**src/rtl/axi4_lite_read_master_pkg.sv**
```systemverilog
`default_nettype none
// +----------------------------------------------------------------------------+
// | Axi4LiteReadMasterGlobalPkg: response/protection/state encodings and       |
// | default widths shared by the AXI4-Lite read master.     Revision: 1.0      |
// +----------------------------------------------------------------------------+
package Axi4LiteReadMasterGlobalPkg;

  localparam int c_DEFAULT_ADDRESS_WIDTH   = 32;
  localparam int c_DEFAULT_DATA_WIDTH      = 32;
  localparam int c_DEFAULT_DELAY_WIDTH     = 5;
  localparam int c_DEFAULT_MAX_WAIT_CYCLES = 256;

  typedef enum logic [1:0] {
    READ_OKAY   = 2'b00,
    READ_EXOKAY = 2'b01,
    READ_SLVERR = 2'b10,
    READ_DECERR = 2'b11
  } rrespEnum;

  // Bit 0 privileged, bit 1 non-secure, bit 2 instruction.
  typedef enum logic [2:0] {
    ARPROT_DATA_SEC_UNPRIV   = 3'b000,
    ARPROT_DATA_SEC_PRIV     = 3'b001,
    ARPROT_DATA_NSEC_UNPRIV  = 3'b010,
    ARPROT_DATA_NSEC_PRIV    = 3'b011,
    ARPROT_INSTR_SEC_UNPRIV  = 3'b100,
    ARPROT_INSTR_SEC_PRIV    = 3'b101,
    ARPROT_INSTR_NSEC_UNPRIV = 3'b110,
    ARPROT_INSTR_NSEC_PRIV   = 3'b111
  } arprotEnum;

  typedef enum logic [2:0] {
    ST_IDLE    = 3'd0,
    ST_AR_SEND = 3'd1,
    ST_R_WAIT  = 3'd2,
    ST_RSP     = 3'd3,
    ST_DRAIN   = 3'd4
  } masterStateEnum;

endpackage
`default_nettype wire

```
**src/rtl/axi4_lite_read_master_wait_timer.sv**
```systemverilog
`default_nettype none
// +----------------------------------------------------------------------------+
// | axi4_lite_read_master_wait_timer: RREADY delay down-counter plus a         |
// | saturating RVALID wait counter with timeout flag.       Revision: 1.0      |
// +----------------------------------------------------------------------------+
module axi4_lite_read_master_wait_timer
  import Axi4LiteReadMasterGlobalPkg::*;
#(
  parameter int DELAY_WIDTH     = c_DEFAULT_DELAY_WIDTH,
  parameter int MAX_WAIT_CYCLES = c_DEFAULT_MAX_WAIT_CYCLES
) (
  input  logic                   clk,
  input  logic                   rst,
  input  logic                   i_load,
  input  logic [DELAY_WIDTH-1:0] i_delay,
  input  logic                   i_run,
  output logic                   o_delay_zero,
  output logic                   o_timeout
);

  localparam int c_WAIT_WIDTH = $clog2(MAX_WAIT_CYCLES + 1);
  localparam logic [c_WAIT_WIDTH-1:0] c_WAIT_LIMIT = c_WAIT_WIDTH'(MAX_WAIT_CYCLES);

  logic [DELAY_WIDTH-1:0]  r_delay;
  logic [c_WAIT_WIDTH-1:0] r_wait;

  // Both counters hold at their end values, so a long stall never wraps.
  always_ff @(posedge clk) begin
    if (rst) begin
      r_delay <= '0;
      r_wait  <= '0;
    end else if (i_load) begin
      r_delay <= i_delay;
      r_wait  <= '0;
    end else if (i_run) begin
      if (r_delay != '0)
        r_delay <= r_delay - DELAY_WIDTH'(1);
      if (r_wait != c_WAIT_LIMIT)
        r_wait <= r_wait + c_WAIT_WIDTH'(1);
    end
  end

  assign o_delay_zero = (r_delay == '0);
  assign o_timeout    = (r_wait == c_WAIT_LIMIT);

endmodule
`default_nettype wire

```
**src/rtl/axi4_lite_read_master.sv**
```systemverilog
`default_nettype none
// +----------------------------------------------------------------------------+
// | axi4_lite_read_master: single-outstanding AXI4-Lite read initiator with    |
// | address window, RREADY delay and RVALID timeout.        Revision: 1.0      |
// +----------------------------------------------------------------------------+
module axi4_lite_read_master
  import Axi4LiteReadMasterGlobalPkg::*;
#(
  parameter int                       ADDRESS_WIDTH   = c_DEFAULT_ADDRESS_WIDTH,
  parameter int                       DATA_WIDTH      = c_DEFAULT_DATA_WIDTH,
  parameter int                       DELAY_WIDTH     = c_DEFAULT_DELAY_WIDTH,
  parameter int                       MAX_WAIT_CYCLES = c_DEFAULT_MAX_WAIT_CYCLES,
  parameter logic [ADDRESS_WIDTH-1:0] MIN_ADDRESS     = '0,
  parameter logic [ADDRESS_WIDTH-1:0] MAX_ADDRESS     = '1
) (
  input  logic                     aclk,
  input  logic                     areset,
  input  logic                     req_valid,
  output logic                     req_ready,
  input  logic [ADDRESS_WIDTH-1:0] req_addr,
  input  logic [2:0]               req_prot,
  input  logic [DELAY_WIDTH-1:0]   req_rready_delay,
  output logic                     rsp_valid,
  input  logic                     rsp_ready,
  output logic [DATA_WIDTH-1:0]    rsp_data,
  output logic [1:0]               rsp_resp,
  output logic                     rsp_timeout,
  output logic [ADDRESS_WIDTH-1:0] araddr,
  output logic [2:0]               arprot,
  output logic                     arvalid,
  input  logic                     arready,
  input  logic [DATA_WIDTH-1:0]    rdata,
  input  logic [1:0]               rresp,
  input  logic                     rvalid,
  output logic                     rready
);

  masterStateEnum r_state, w_next_state;

  logic [ADDRESS_WIDTH-1:0] r_addr;
  logic [2:0]               r_prot;
  logic [DELAY_WIDTH-1:0]   r_delay_val;
  logic [DATA_WIDTH-1:0]    r_rsp_data;
  logic [1:0]               r_rsp_resp;
  logic                     r_rsp_timeout;
  logic                     r_drain_pending;

  logic w_ar_hs, w_r_hs, w_delay_zero, w_timeout;
  logic w_below_min, w_above_max, w_in_window;
  logic [ADDRESS_WIDTH-1:0] w_lo_unused, w_hi_unused;

  // Window check via borrow bits so a full-range window stays lint-clean.
  assign {w_below_min, w_lo_unused} = {1'b0, req_addr} - {1'b0, MIN_ADDRESS};
  assign {w_above_max, w_hi_unused} = {1'b0, MAX_ADDRESS} - {1'b0, req_addr};
  assign w_in_window = !w_below_min && !w_above_max;

  assign w_ar_hs = (r_state == ST_AR_SEND) && arready;
  assign w_r_hs  = (r_state == ST_R_WAIT) && rvalid && w_delay_zero;

  axi4_lite_read_master_wait_timer #(
    .DELAY_WIDTH     (DELAY_WIDTH),
    .MAX_WAIT_CYCLES (MAX_WAIT_CYCLES)
  ) u_wait_timer (
    .clk          (aclk),
    .rst          (areset),
    .i_load       (w_ar_hs),
    .i_delay      (r_delay_val),
    .i_run        (r_state == ST_R_WAIT),
    .o_delay_zero (w_delay_zero),
    .o_timeout    (w_timeout)
  );

  always_ff @(posedge aclk) begin
    if (areset) r_state <= ST_IDLE;
    else        r_state <= w_next_state;
  end

  // A handshake in the timeout cycle takes priority over the timeout.
  always_comb begin
    w_next_state = r_state;
    case (r_state)
      ST_IDLE:    if (req_valid) w_next_state = w_in_window ? ST_AR_SEND : ST_RSP;
      ST_AR_SEND: if (arready) w_next_state = ST_R_WAIT;
      ST_R_WAIT:  if (w_r_hs || w_timeout) w_next_state = ST_RSP;
      ST_RSP:     if (rsp_ready) w_next_state = r_drain_pending ? ST_DRAIN : ST_IDLE;
      ST_DRAIN:   if (rvalid) w_next_state = ST_IDLE;
      default:    w_next_state = ST_IDLE;
    endcase
  end

  always_comb begin
    req_ready = 1'b0;
    arvalid   = 1'b0;
    rready    = 1'b0;
    rsp_valid = 1'b0;
    case (r_state)
      ST_IDLE:    req_ready = !areset;
      ST_AR_SEND: arvalid   = 1'b1;
      ST_R_WAIT:  rready    = w_delay_zero;
      ST_RSP:     rsp_valid = 1'b1;
      ST_DRAIN:   rready    = 1'b1;
      default:    ;
    endcase
  end

  always_ff @(posedge aclk) begin
    if (areset) begin
      r_addr          <= '0;
      r_prot          <= '0;
      r_delay_val     <= '0;
      r_rsp_data      <= '0;
      r_rsp_resp      <= READ_OKAY;
      r_rsp_timeout   <= 1'b0;
      r_drain_pending <= 1'b0;
    end else begin
      case (r_state)
        ST_IDLE: begin
          if (req_valid) begin
            r_addr          <= req_addr;
            r_prot          <= req_prot;
            r_delay_val     <= req_rready_delay;
            r_rsp_data      <= '0;
            r_rsp_resp      <= READ_DECERR;
            r_rsp_timeout   <= 1'b0;
            r_drain_pending <= 1'b0;
          end
        end
        ST_R_WAIT: begin
          if (w_r_hs) begin
            r_rsp_data      <= rdata;
            r_rsp_resp      <= rresp;
            r_rsp_timeout   <= 1'b0;
            r_drain_pending <= 1'b0;
          end else if (w_timeout) begin
            r_rsp_data      <= '0;
            r_rsp_resp      <= READ_SLVERR;
            r_rsp_timeout   <= 1'b1;
            r_drain_pending <= 1'b1;
          end
        end
        ST_DRAIN: if (rvalid) r_drain_pending <= 1'b0;
        default: ;
      endcase
    end
  end

  assign araddr      = r_addr;
  assign arprot      = r_prot;
  assign rsp_data    = r_rsp_data;
  assign rsp_resp    = r_rsp_resp;
  assign rsp_timeout = r_rsp_timeout;

endmodule
`default_nettype wire

```
**config.mk**
```make
export PLATFORM = asap7
export DESIGN_NAME = axi4_lite_read_master
export DESIGN_NICKNAME = d
export VERILOG_FILES = /design/src/rtl/axi4_lite_read_master_pkg.sv /design/src/rtl/axi4_lite_read_master_wait_timer.sv /design/src/rtl/axi4_lite_read_master.sv
export SDC_FILE = /design/constraint.sdc
export NUM_CORES = 1
export LEC_CHECK = 0
export BUFFER_PORTS_ARGS = -buffer_cell BUFx4_ASAP7_75t_R
export CORE_MARGIN = 0.75
export CORE_UTILIZATION = 54
export CORNER = TC
export CTS_BUF_LIST = BUFx2_ASAP7_75t_R
export CTS_CLUSTER_SIZE = 10
export DETAILED_ROUTE_END_ITERATION = 8
export PLACE_DENSITY = 0.83
export SLEW_MARGIN = 10
export SYNTH_ARGS = -nofsm -noshare
export SYNTH_HDL_FRONTEND = slang
export SYNTH_SLANG_ARGS = --single-unit
```
**constraint.sdc**
```tcl
# times in ps, capacitances in fF
create_clock -name aclk -period 720 [get_ports aclk]
set_input_delay 144 -clock aclk [delete_from_list [all_inputs] [get_ports aclk]]
set_output_delay 144 -clock aclk [all_outputs]
set_load 1 [all_outputs]
```
==> results of run 1 <==
## per-stage QoR
stage          power, mW  std cells  hold WS [ps]
2_1_floorplan      0.228        420          59.7
3_3_place_gp       0.252        616          62.2
3_5_place_dp       0.253        616          63.6
4_1_cts            0.320        632          61.8
5_1_grt            0.329        632          64.1
6_report           0.319        632          61.9
## routing by layer
layer | up-vias | wire length (um) | GRT usage
M7 | - | 1 | 0
M6 | 2 | 0 | 0
M5 | 2 | 84 | 0.0485
M4 | 106 | 151 | 0.0315
M3 | 314 | 535 | 0.197
M2 | 2251 | 390 | 0.241
M1 | 1720 | - | -
## worst reg2reg max path: stages (launching register included)
cell and delay, ps:
DFFHQNx1 98, AND3x1 35, BUFx3 46, NAND2x2 92, OA211x2 58
## kinds of logic (layout without fill, tap and decap cells)
family | Yosys count | after routing | share of synthesized area
AOI/OAI and AO/OA | 141 | 141 | 0.275
buffers and inverters | 115 | 253 | 0.117
DFF | 93 | 93 | 0.483
and+or+nand+nor | 69 | 69 | 0.119
xor gates and xnor gates | 2 | 2 | 0.00571
## Yosys cell counts, drive strengths merged
library cell,number,area share
DFFHQN,93,0.48
INV,83,0.065
OA211,45,0.094
AO21,39,0.061
AO32,32,0.066
BUF,32,0.052
NAND2,15,0.025
AND3,14,0.022
AND2,10,0.016
OA21,9,0.016
NOR2,7,0.012
OAI21,6,0.012
OR2,6,0.0094
AOI21,5,0.010
OR4,5,0.0091
OR3,4,0.0062
AND5,3,0.0094
AO221,3,0.0078
AND4,2,0.0036
OR5,2,0.0042
AO211,1,0.0042
AOI211,1,0.0031
NAND3,1,0.0029
XNOR2,1,0.0029
XOR2,1,0.0029
## registers in the layout, indices dropped and copies added (netlist names)
register and count:
arprot 3, r_drain_pending 1, araddr 32, r_state 3, r_delay_val 5, u_wait_timer.r_delay 5, rsp_resp 2, rsp_timeout 1
u_wait_timer.r_wait 9, rsp_data 32
## power breakdown
| part | switching, mW | internal [mW] |
|---|---|---|
| clock | 0.0552 | 0.0179 |
| combinational | 0.0317 | 0.0439 |
| sequential | 0.00500 | 0.165 |
## worst max-delay path by stage
stage                 from         to  slack, ps  depth (start not counted)
floorplan           areset  req_ready        312                          4
global placement    areset  req_ready        231                          4
detailed placement  areset  req_ready        230                          4
CTS                 areset  req_ready        230                          4
global route        areset  req_ready        215                          4
finish              areset  req_ready        222                          4
## cell type report
cell class / count / area [sq um] / share of cell area
well taps: 74 / 2.16 / 0.0298
inverters: 83 / 3.65 / 0.0504
multi-input cells: 212 / 22.5 / 0.310
flip-flops and latches: 93 / 27.1 / 0.375
clock inverters: 7 / 0.627 / 0.00866
repair buffers: 154 / 15.7 / 0.217
clock buffers: 9 / 0.656 / 0.00907
==> qor.csv, run 1 <==
stage;metric;value;unit
outcome;outcome;finished, final reports clean;
routing;antenna_left;0;
worst_setup_path;worst-setup-path-type;in2out;
clocking;cts_tree;built;
placed_design;io_buffer_count;153;
layout;layout_common_cells;BUFx4 (153), DFFHQNx1 (93), INVx1 (82);
die;num_rows;37;
global_routing;grt_use_total;0.105;
timing;rsz0062_at_grt;false;
die;ios;154;
worst_setup_path;rr_startpoint;r_state[0];
worst_setup_path;cpMaxStageDelayCell;INVx2;
layout;n_fill_cell;561;
routing;remaining_drc_errors;0;
flow_run;max-cap-violations;0;
layout;nNetsFinal;633;
timing;layout_setup_ws;222;ps
die;die_h;11.7;um
yosys;syn_area;56.1;sq um
worst_setup_path;start_kind;primary input;
clocking;cts_root_buf;BUFx2;
yosys;synth_cell_type_count;31;
worst_setup_path;path_buf_inv;3;
yosys;synth_cells;420;
routing;vias;4395;
die;die-area;137;sq um
worst_setup_path;cp_slowest_stage_delay;91;ps
layout;postLayoutCellArea;72.4;sq um
worst_setup_path;path_common_cell;BUFx4;
worst_setup_path;crit_path_max_fanout;78;
worst_hold_path;hold_class;reg2reg;
routing;via_per_inst;6.95;
global_routing;grt_max_degree;79;
power_and_ir_drop;powerDensity;4410;nW/um^2
timing;drv_slew;0;
clocking;cts_buffers;9;
worst_setup_path;worst-r2r-cell-count;4;
clocking;cts.sinks;93;
global_routing;globalRoute.totalOverflow;0;
worst_hold_path;min_to;u_wait_timer.r_wait[6];
timing;post-route-period-util;0.692;
yosys;synth.avg_cell_area;0.134;sq um
yosys;yosysWarnings;1;
global_routing;grt_pass1_wl;1880;um
yosys;synth_fp_nets;500;
placed_design;dpl.hpwl;843;um
global_routing;grt_pass1_vias;4126;
clocking;ctsHoldBuffers;0;
layout;antenna_cells;0;
power_and_ir_drop;peakVddDrop;0.00202;V
timing;relSlewSlack;0.278;
clocking;clkSlewWorstSetupHoldPaths;46;ps
yosys;seq_area_frac_synth;0.483;
worst_setup_path;regToRegSetupSlack;376;ps
worst_hold_path;min-delay-start;u_wait_timer.r_wait[6];
placed_design;gp_congestion;0.547;
layout;syn2layout_area_growth;28.9;%
worst_hold_path;holdPathStages;1;
worst_setup_path;crit_family;buffers and inverters;
routing;dr.pass1.iters;4;
worst_setup_path;required;576;ps
clocking;post-cts-setup-buffers;0;
timing;tightest_slew;231;ps
die;core_area;101;sq um
timing;period_minus_slack;498;ps
clocking;htreeDepth;3;
routing;drt_iter0_markers;89;
power_and_ir_drop;p_leak;70.1;nW
yosys;ys_ff_latch;93;
timing;setup_violations;0;
die;die-width;11.7;um
clocking;clk_latency;70;ps
clocking;cts_resized;0;
layout;final_common_cell;BUFx4;
worst_setup_path;cp_cell_sequence;BUFx4, INVx2, AND2x2, BUFx4;
worst_setup_path;rr_endpoint;araddr[5];
worst_setup_path;crit_path_end_kind;output pin;
placed_design;dp_slack;230;ps
worst_setup_path;crit_arrival;354;ps
timing;tns;0;ps
clocking;clockBufferDepth;2;
timing;finalHoldViolCount;0;
die;initial_core_util;0.553;
timing;fin_skew;6.87;ps
routing;drt-total-wl;1160;um
routing;routedWlPerCell;1.84;um
layout;fin_util;0.714;
timing;max_clock_freq;2010;MHz
layout;drive_gt1_frac;0.444;
placed_design;placed_area;71.1;sq um
Power figures use the tool's default switching activity.
==> inputs of run 2 (changes only) <==
--- a/config.mk
+++ b/config.mk
@@ -7,12 +7,12 @@
 export LEC_CHECK = 0
 export BUFFER_PORTS_ARGS = -buffer_cell BUFx4_ASAP7_75t_R
 export CORE_MARGIN = 0.75
-export CORE_UTILIZATION = 54
+export CORE_UTILIZATION = 53
 export CORNER = TC
 export CTS_BUF_LIST = BUFx2_ASAP7_75t_R
 export CTS_CLUSTER_SIZE = 10
 export DETAILED_ROUTE_END_ITERATION = 8
-export PLACE_DENSITY = 0.83
+export PLACE_DENSITY = 0.82
 export SLEW_MARGIN = 10
 export SYNTH_ARGS = -nofsm -noshare
 export SYNTH_HDL_FRONTEND = slang
==> constraint.sdc (replaced) <==
# times in ps, capacitances in fF
create_clock -name aclk -period 500 [get_ports aclk]
set_input_delay 100 -clock aclk [delete_from_list [all_inputs] [get_ports aclk]]
set_output_delay 100 -clock aclk [all_outputs]
set_load 1 [all_outputs]
==> qor.csv, run 2 (synthesis gave the netlist of run 1 again) <==
stage;metric;value;unit;change
global_routing;grt_pass1_vias;4075;;-1.2%
timing;tightest_slew;229;ps;-2.54 ps
clocking;cts_resized;0;;unchanged
layout;final_common_cell;BUFx4;;
placed_design;dpl.hpwl;867;um;+2.9%
routing;remaining_drc_errors;0;;unchanged
placed_design;io_buffer_count;153;;unchanged
outcome;outcome;finished, final reports clean;;
clocking;htreeDepth;3;;unchanged
timing;tns;0;ps;unchanged
worst_setup_path;crit_arrival;294;ps;-59 ps
timing;post-route-period-util;0.789;;
clocking;post-cts-setup-buffers;0;;unchanged
timing;setup_violations;0;;unchanged
clocking;clk_latency;68;ps;-2 ps
layout;antenna_cells;0;;unchanged
timing;rsz0062_at_grt;false;;
clocking;ctsHoldBuffers;0;;unchanged
power_and_ir_drop;peakVddDrop;0.00349;V;+73%
die;die-width;11.8;um;+0.82%
timing;whs;50.2;ps;-11.7 ps
worst_setup_path;crit_path_end_kind;output pin;;
worst_setup_path;rr_startpoint;r_state[0];;
timing;fin_skew;7.15;ps;+0.281 ps
clocking;cts_root_buf;BUFx2;;
timing;period_minus_slack;394;ps;
flow_run;max-cap-violations;0;;unchanged
worst_setup_path;worst-setup-path-type;reg2out;;
die;ios;154;;unchanged
routing;drt-total-wl;1180;um;+1.0%
clocking;clkSlewWorstSetupHoldPaths;46;ps;about the same
layout;drive_gt1_frac;0.445;;+0.000994
layout;nNetsFinal;634;;+0.16%
routing;dr_wl_m4;137;um;-9.3%
placed_design;dp_slack;122;ps;-109 ps
placed_design;placed_area;71.2;sq um;+0.12%
clocking;cts_tree;built;;
worst_hold_path;holdPathStages;2;;+1
worst_hold_path;min-delay-start;rdata[22];;
timing;finalHoldViolCount;0;;unchanged
global_routing;grt_use_total;0.102;;-0.00284
routing;drt_iter0_markers;169;;+90%
worst_setup_path;crit_path_max_fanout;12;;-85%
global_routing;globalRoute.totalOverflow;0;;unchanged
layout;syn2layout_area_growth;29.0;%;about the same
die;initial_core_util;0.548;;-0.00583
power_and_ir_drop;finalPower;0.455;mW;+43%
timing;relSlewSlack;0.286;;+0.00793
routing;wl_m2;423;um;+8.5%
layout;layout_common_cells;BUFx4 (153), DFFHQNx1 (93), INVx1 (82);;
power_and_ir_drop;p_leak;70.1;nW;about the same
worst_setup_path;required;400;ps;-176 ps
placed_design;dpl.cell_count;617;;+0.16%
die;num_rows;37;;unchanged
worst_setup_path;worst-r2r-cell-count;4;;unchanged
layout;postLayoutCellArea;72.4;sq um;about the same
clocking;cts_buffers;9;;unchanged
timing;drv_slew;0;;unchanged
clocking;cts.sinks;93;;unchanged
routing;antenna_left;0;;unchanged
global_routing;grt_max_degree;46;;-42%
timing;layout_setup_ws;106;ps;-117 ps
routing;dr.pass1.iters;4;;unchanged
placed_design;gp_congestion;0.556;;+1.6%
worst_hold_path;hold_class;in2reg;;
global_routing;grt_pass1_wl;1850;um;-1.6%
clocking;clockBufferDepth;2;;unchanged
die;core_area;102;sq um;+1.1%
routing;vias;4342;;-1.2%
layout;final_cells;633;;+0.16%
layout;fin_util;0.706;;-0.00737
routing;via_per_inst;6.86;;-1.4%
worst_setup_path;start_kind;register;;
routing;routedWlPerCell;1.86;um;+0.87%
worst_setup_path;crit_start;r_state[1];;
die;die-area;139;sq um;+1.6%
power_and_ir_drop;powerDensity;6280;nW/um^2;+43%
timing;max_clock_freq;2540;MHz;
die;die_h;11.8;um;+0.82%
routing;wl_m3;519;um;-3.0%
==> run 2: cell types whose count changed in the layout (fill, tap and decap cells not counted), sizes merged <==
cell,delta
INV,-1
BUF,+2
==> run 2: final timing paths <==
check / slack [ps] / to
max: 106 / rready
max reg2reg: 161 / rsp_resp[0]
min: 50 / rsp_data[22]
min reg2reg: 61 / u_wait_timer.r_wait[6]
==> run 2: area by class of cell <==
| class | instances | area [sq um] |
|---|---|---|
| Fill cell | 551 | 30.1 |
| Sequential cell | 93 | 27.1 |
| Multi-Input combinational cell | 212 | 22.5 |
| Timing Repair Buffer | 155 | 15.8 |
| Inverter | 83 | 3.65 |
| Tap cell | 74 | 2.16 |
| Clock buffer | 10 | 0.729 |
| Clock inverter | 6 | 0.481 |
==> run 2: routing by layer <==
metal	global-route usage	part of all wire
M7	0	0
M6	0	0
M5	0.0528	0.080
M4	0.0317	0.12
M3	0.185	0.44
M2	0.236	0.36
==> run 2: worst max-delay path: stages (launching register included) <==
cell,delay [ps]
DFFHQNx1,95
INVx1,38
AND3x1,26
AO21x1,22
AND2x2,19
BUFx4,26
==> run 2: report_power, final <==
| part | internal, mW | switching [mW] | total [mW] |
|---|---|---|---|
| registers | 0.238 | 0.00709 | 0.245 |
| clock network | 0.0254 | 0.0755 | 0.101 |
| logic | 0.0631 | 0.0456 | 0.109 |
| total | 0.327 | 0.128 | 0.455 |
==> inputs of run 3 (changes only) <==
--- a/config.mk
+++ b/config.mk
@@ -7,12 +7,12 @@
 export LEC_CHECK = 0
 export BUFFER_PORTS_ARGS = -buffer_cell BUFx4_ASAP7_75t_R
 export CORE_MARGIN = 0.75
-export CORE_UTILIZATION = 53
+export CORE_UTILIZATION = 47
 export CORNER = TC
 export CTS_BUF_LIST = BUFx2_ASAP7_75t_R
 export CTS_CLUSTER_SIZE = 10
 export DETAILED_ROUTE_END_ITERATION = 8
-export PLACE_DENSITY = 0.82
+export PLACE_DENSITY = 0.77
 export SLEW_MARGIN = 10
 export SYNTH_ARGS = -nofsm -noshare
 export SYNTH_HDL_FRONTEND = slang
==> constraint.sdc (replaced) <==
# times in ps, capacitances in fF
create_clock -name aclk -period 335 [get_ports aclk]
set_input_delay 67 -clock aclk [delete_from_list [all_inputs] [get_ports aclk]]
set_output_delay 67 -clock aclk [all_outputs]
set_load 1 [all_outputs]
==> qor.csv, run 3 (synthesis gave the netlist of run 1 again) <==
stage;metric;value;unit;change
layout;drive_gt1_frac;0.478;;+0.0321
flow_run;max-cap-violations;0;;unchanged
timing;layout_setup_ws;4.83;ps;-101 ps
clocking;clkSlewWorstSetupHoldPaths;43;ps;-3 ps
worst_setup_path;crit_family;simple AND/OR/NAND/NOR gates;;
global_routing;globalRoute.totalOverflow;0;;unchanged
global_routing;grt_use_total;0.0984;;-0.00366
clocking;cts.sinks;93;;unchanged
routing;drt_iter0_markers;136;;-20%
layout;fin_util;0.636;;-0.0705
worst_setup_path;cp_slowest_stage_delay;66;ps;-29 ps
layout;layout_common_cells;BUFx4 (152), DFFHQNx1 (90), INVx1 (81);;
worst_setup_path;path_buf_inv;1;;-1
timing;relSlewSlack;0.614;;+0.328
clocking;ctsHoldBuffers;0;;unchanged
worst_setup_path;cpMaxStageDelayCell;DFFHQNx1;;
die;core_area;118;sq um;+15%
worst_setup_path;required;268;ps;-132 ps
routing;drt-total-wl;1240;um;+5.6%
clocking;cts_root_buf;BUFx2;;
worst_setup_path;crit_arrival;263;ps;-31 ps
global_routing;grt_pass1_vias;4195;;+2.9%
power_and_ir_drop;peakVddDrop;0.00619;V;+77%
worst_setup_path;start_kind;register;;
clocking;cts_buffers;9;;unchanged
timing;period_minus_slack;330;ps;
die;ios;154;;unchanged
timing;setup_violations;0;;unchanged
routing;via_per_inst;6.79;;-1.0%
outcome;outcome;finished, final reports clean;;
global_routing;grt_max_degree;40;;-13%
routing;vias;4480;;+3.2%
worst_setup_path;worst-setup-path-type;reg2out;;
routing;dr.pass1.iters;3;;-1
die;die_h;12.4;um;+5.4%
worst_setup_path;crit_path_end_kind;output pin;;
worst_setup_path;cp_cell_sequence;AND5x2, AND3x1, AO21x1, AND2x2, BUFx6f;;
timing;rsz0062_at_grt;true;;
placed_design;gp_congestion;0.531;;-4.5%
clocking;clockBufferDepth;2;;unchanged
timing;post-route-period-util;0.986;;
layout;nNetsFinal;655;;+3.3%
power_and_ir_drop;powerDensity;9150;nW/um^2;+46%
placed_design;io_buffer_count;153;;unchanged
routing;routedWlPerCell;1.88;um;+1.3%
power_and_ir_drop;finalPower;0.686;mW;+51%
worst_hold_path;hold_class;in2reg;;
die;die-width;12.4;um;+5.4%
layout;syn2layout_area_growth;33.4;%;
timing;drv_slew;0;;unchanged
layout;antenna_cells;0;;unchanged
timing;finalHoldViolCount;0;;unchanged
global_routing;grt_pass1_wl;1960;um;+5.8%
clocking;clk_latency;68;ps;about the same
die;initial_core_util;0.476;;-0.0712
worst_setup_path;crit_path_max_fanout;2;;-10
clocking;htreeDepth;3;;unchanged
routing;remaining_drc_errors;0;;unchanged
die;die-area;154;sq um;+11%
power_and_ir_drop;p_leak;74.2;nW;+5.8%
die;num_rows;40;;+8.1%
layout;final_common_cell;BUFx4;;
routing;antenna_left;0;;unchanged
clocking;cts_tree;built;;
placed_design;dp_slack;33.1;ps;-88.5 ps
timing;tightest_slew;124;ps;-105 ps
timing;fin_skew;6.60;ps;-0.555 ps
placed_design;dpl.hpwl;905;um;+4.4%
timing;max_clock_freq;3030;MHz;
run 3: cell count changes in the layout (fill, tap and decap cells not counted), sizes merged:
| cell | delta |
|---|---|
| INV | -2 |
| BUF | +23 |
run 3: layout make-up:
type	count	area [sq um]
clock buffers	12	0.875
clock inverters	4	0.233
fillers	629	42.9
inverters	83	3.66
multi-input cells	212	22.8
flip-flops and latches	93	27.2
well taps	80	2.33
repair buffers	176	17.8
run 3: what timing repair did:
item,in CTS,in global routing
setup endpoints to repair,3,3
resized for setup,5,6
setup buffers,11,3
cloned,0,0
pin swaps,2,2
run 3: path summary, 6_finish.rpt:
path	to	startpoint	slack, ps	cells past startpoint
hold reg to reg	u_wait_timer.r_wait[6]	u_wait_timer.r_wait[6]	61	1
hold / removal	r_state[1]	areset	19	2
setup / recovery	rready	u_wait_timer.r_delay[2]	5	5
setup reg to reg	rsp_data[12]	r_state[0]	20	7
run 3: metrics by stage:
stage               instance area [sq um]  setup TNS, ps  cells  hold slack (ps)
finish                               74.9              0    660             19.3
CTS                                  74.4              0    657             16.1
global route                         74.9          -11.9    660             11.0
floorplan                            56.1              0    420             59.7
global placement                     72.0              0    630             62.4
detailed placement                   72.0              0    630             63.1
run 3: routing by layer:
metal	global-route usage	wire [um]	up-vias
M1	-	-	1764
M6	0	0	0
M3	0.180	545	293
M4	0.0345	160	99
M7	0	0	-
M5	0.0594	111	0
M2	0.215	423	2324
run 3: where the power goes:
part | leakage (nW) | switching (mW) | internal [mW]
clock | 1.02 | 0.104 | 0.0388
sequential | 20.9 | 0.00834 | 0.356
combinational | 52.3 | 0.0738 | 0.105
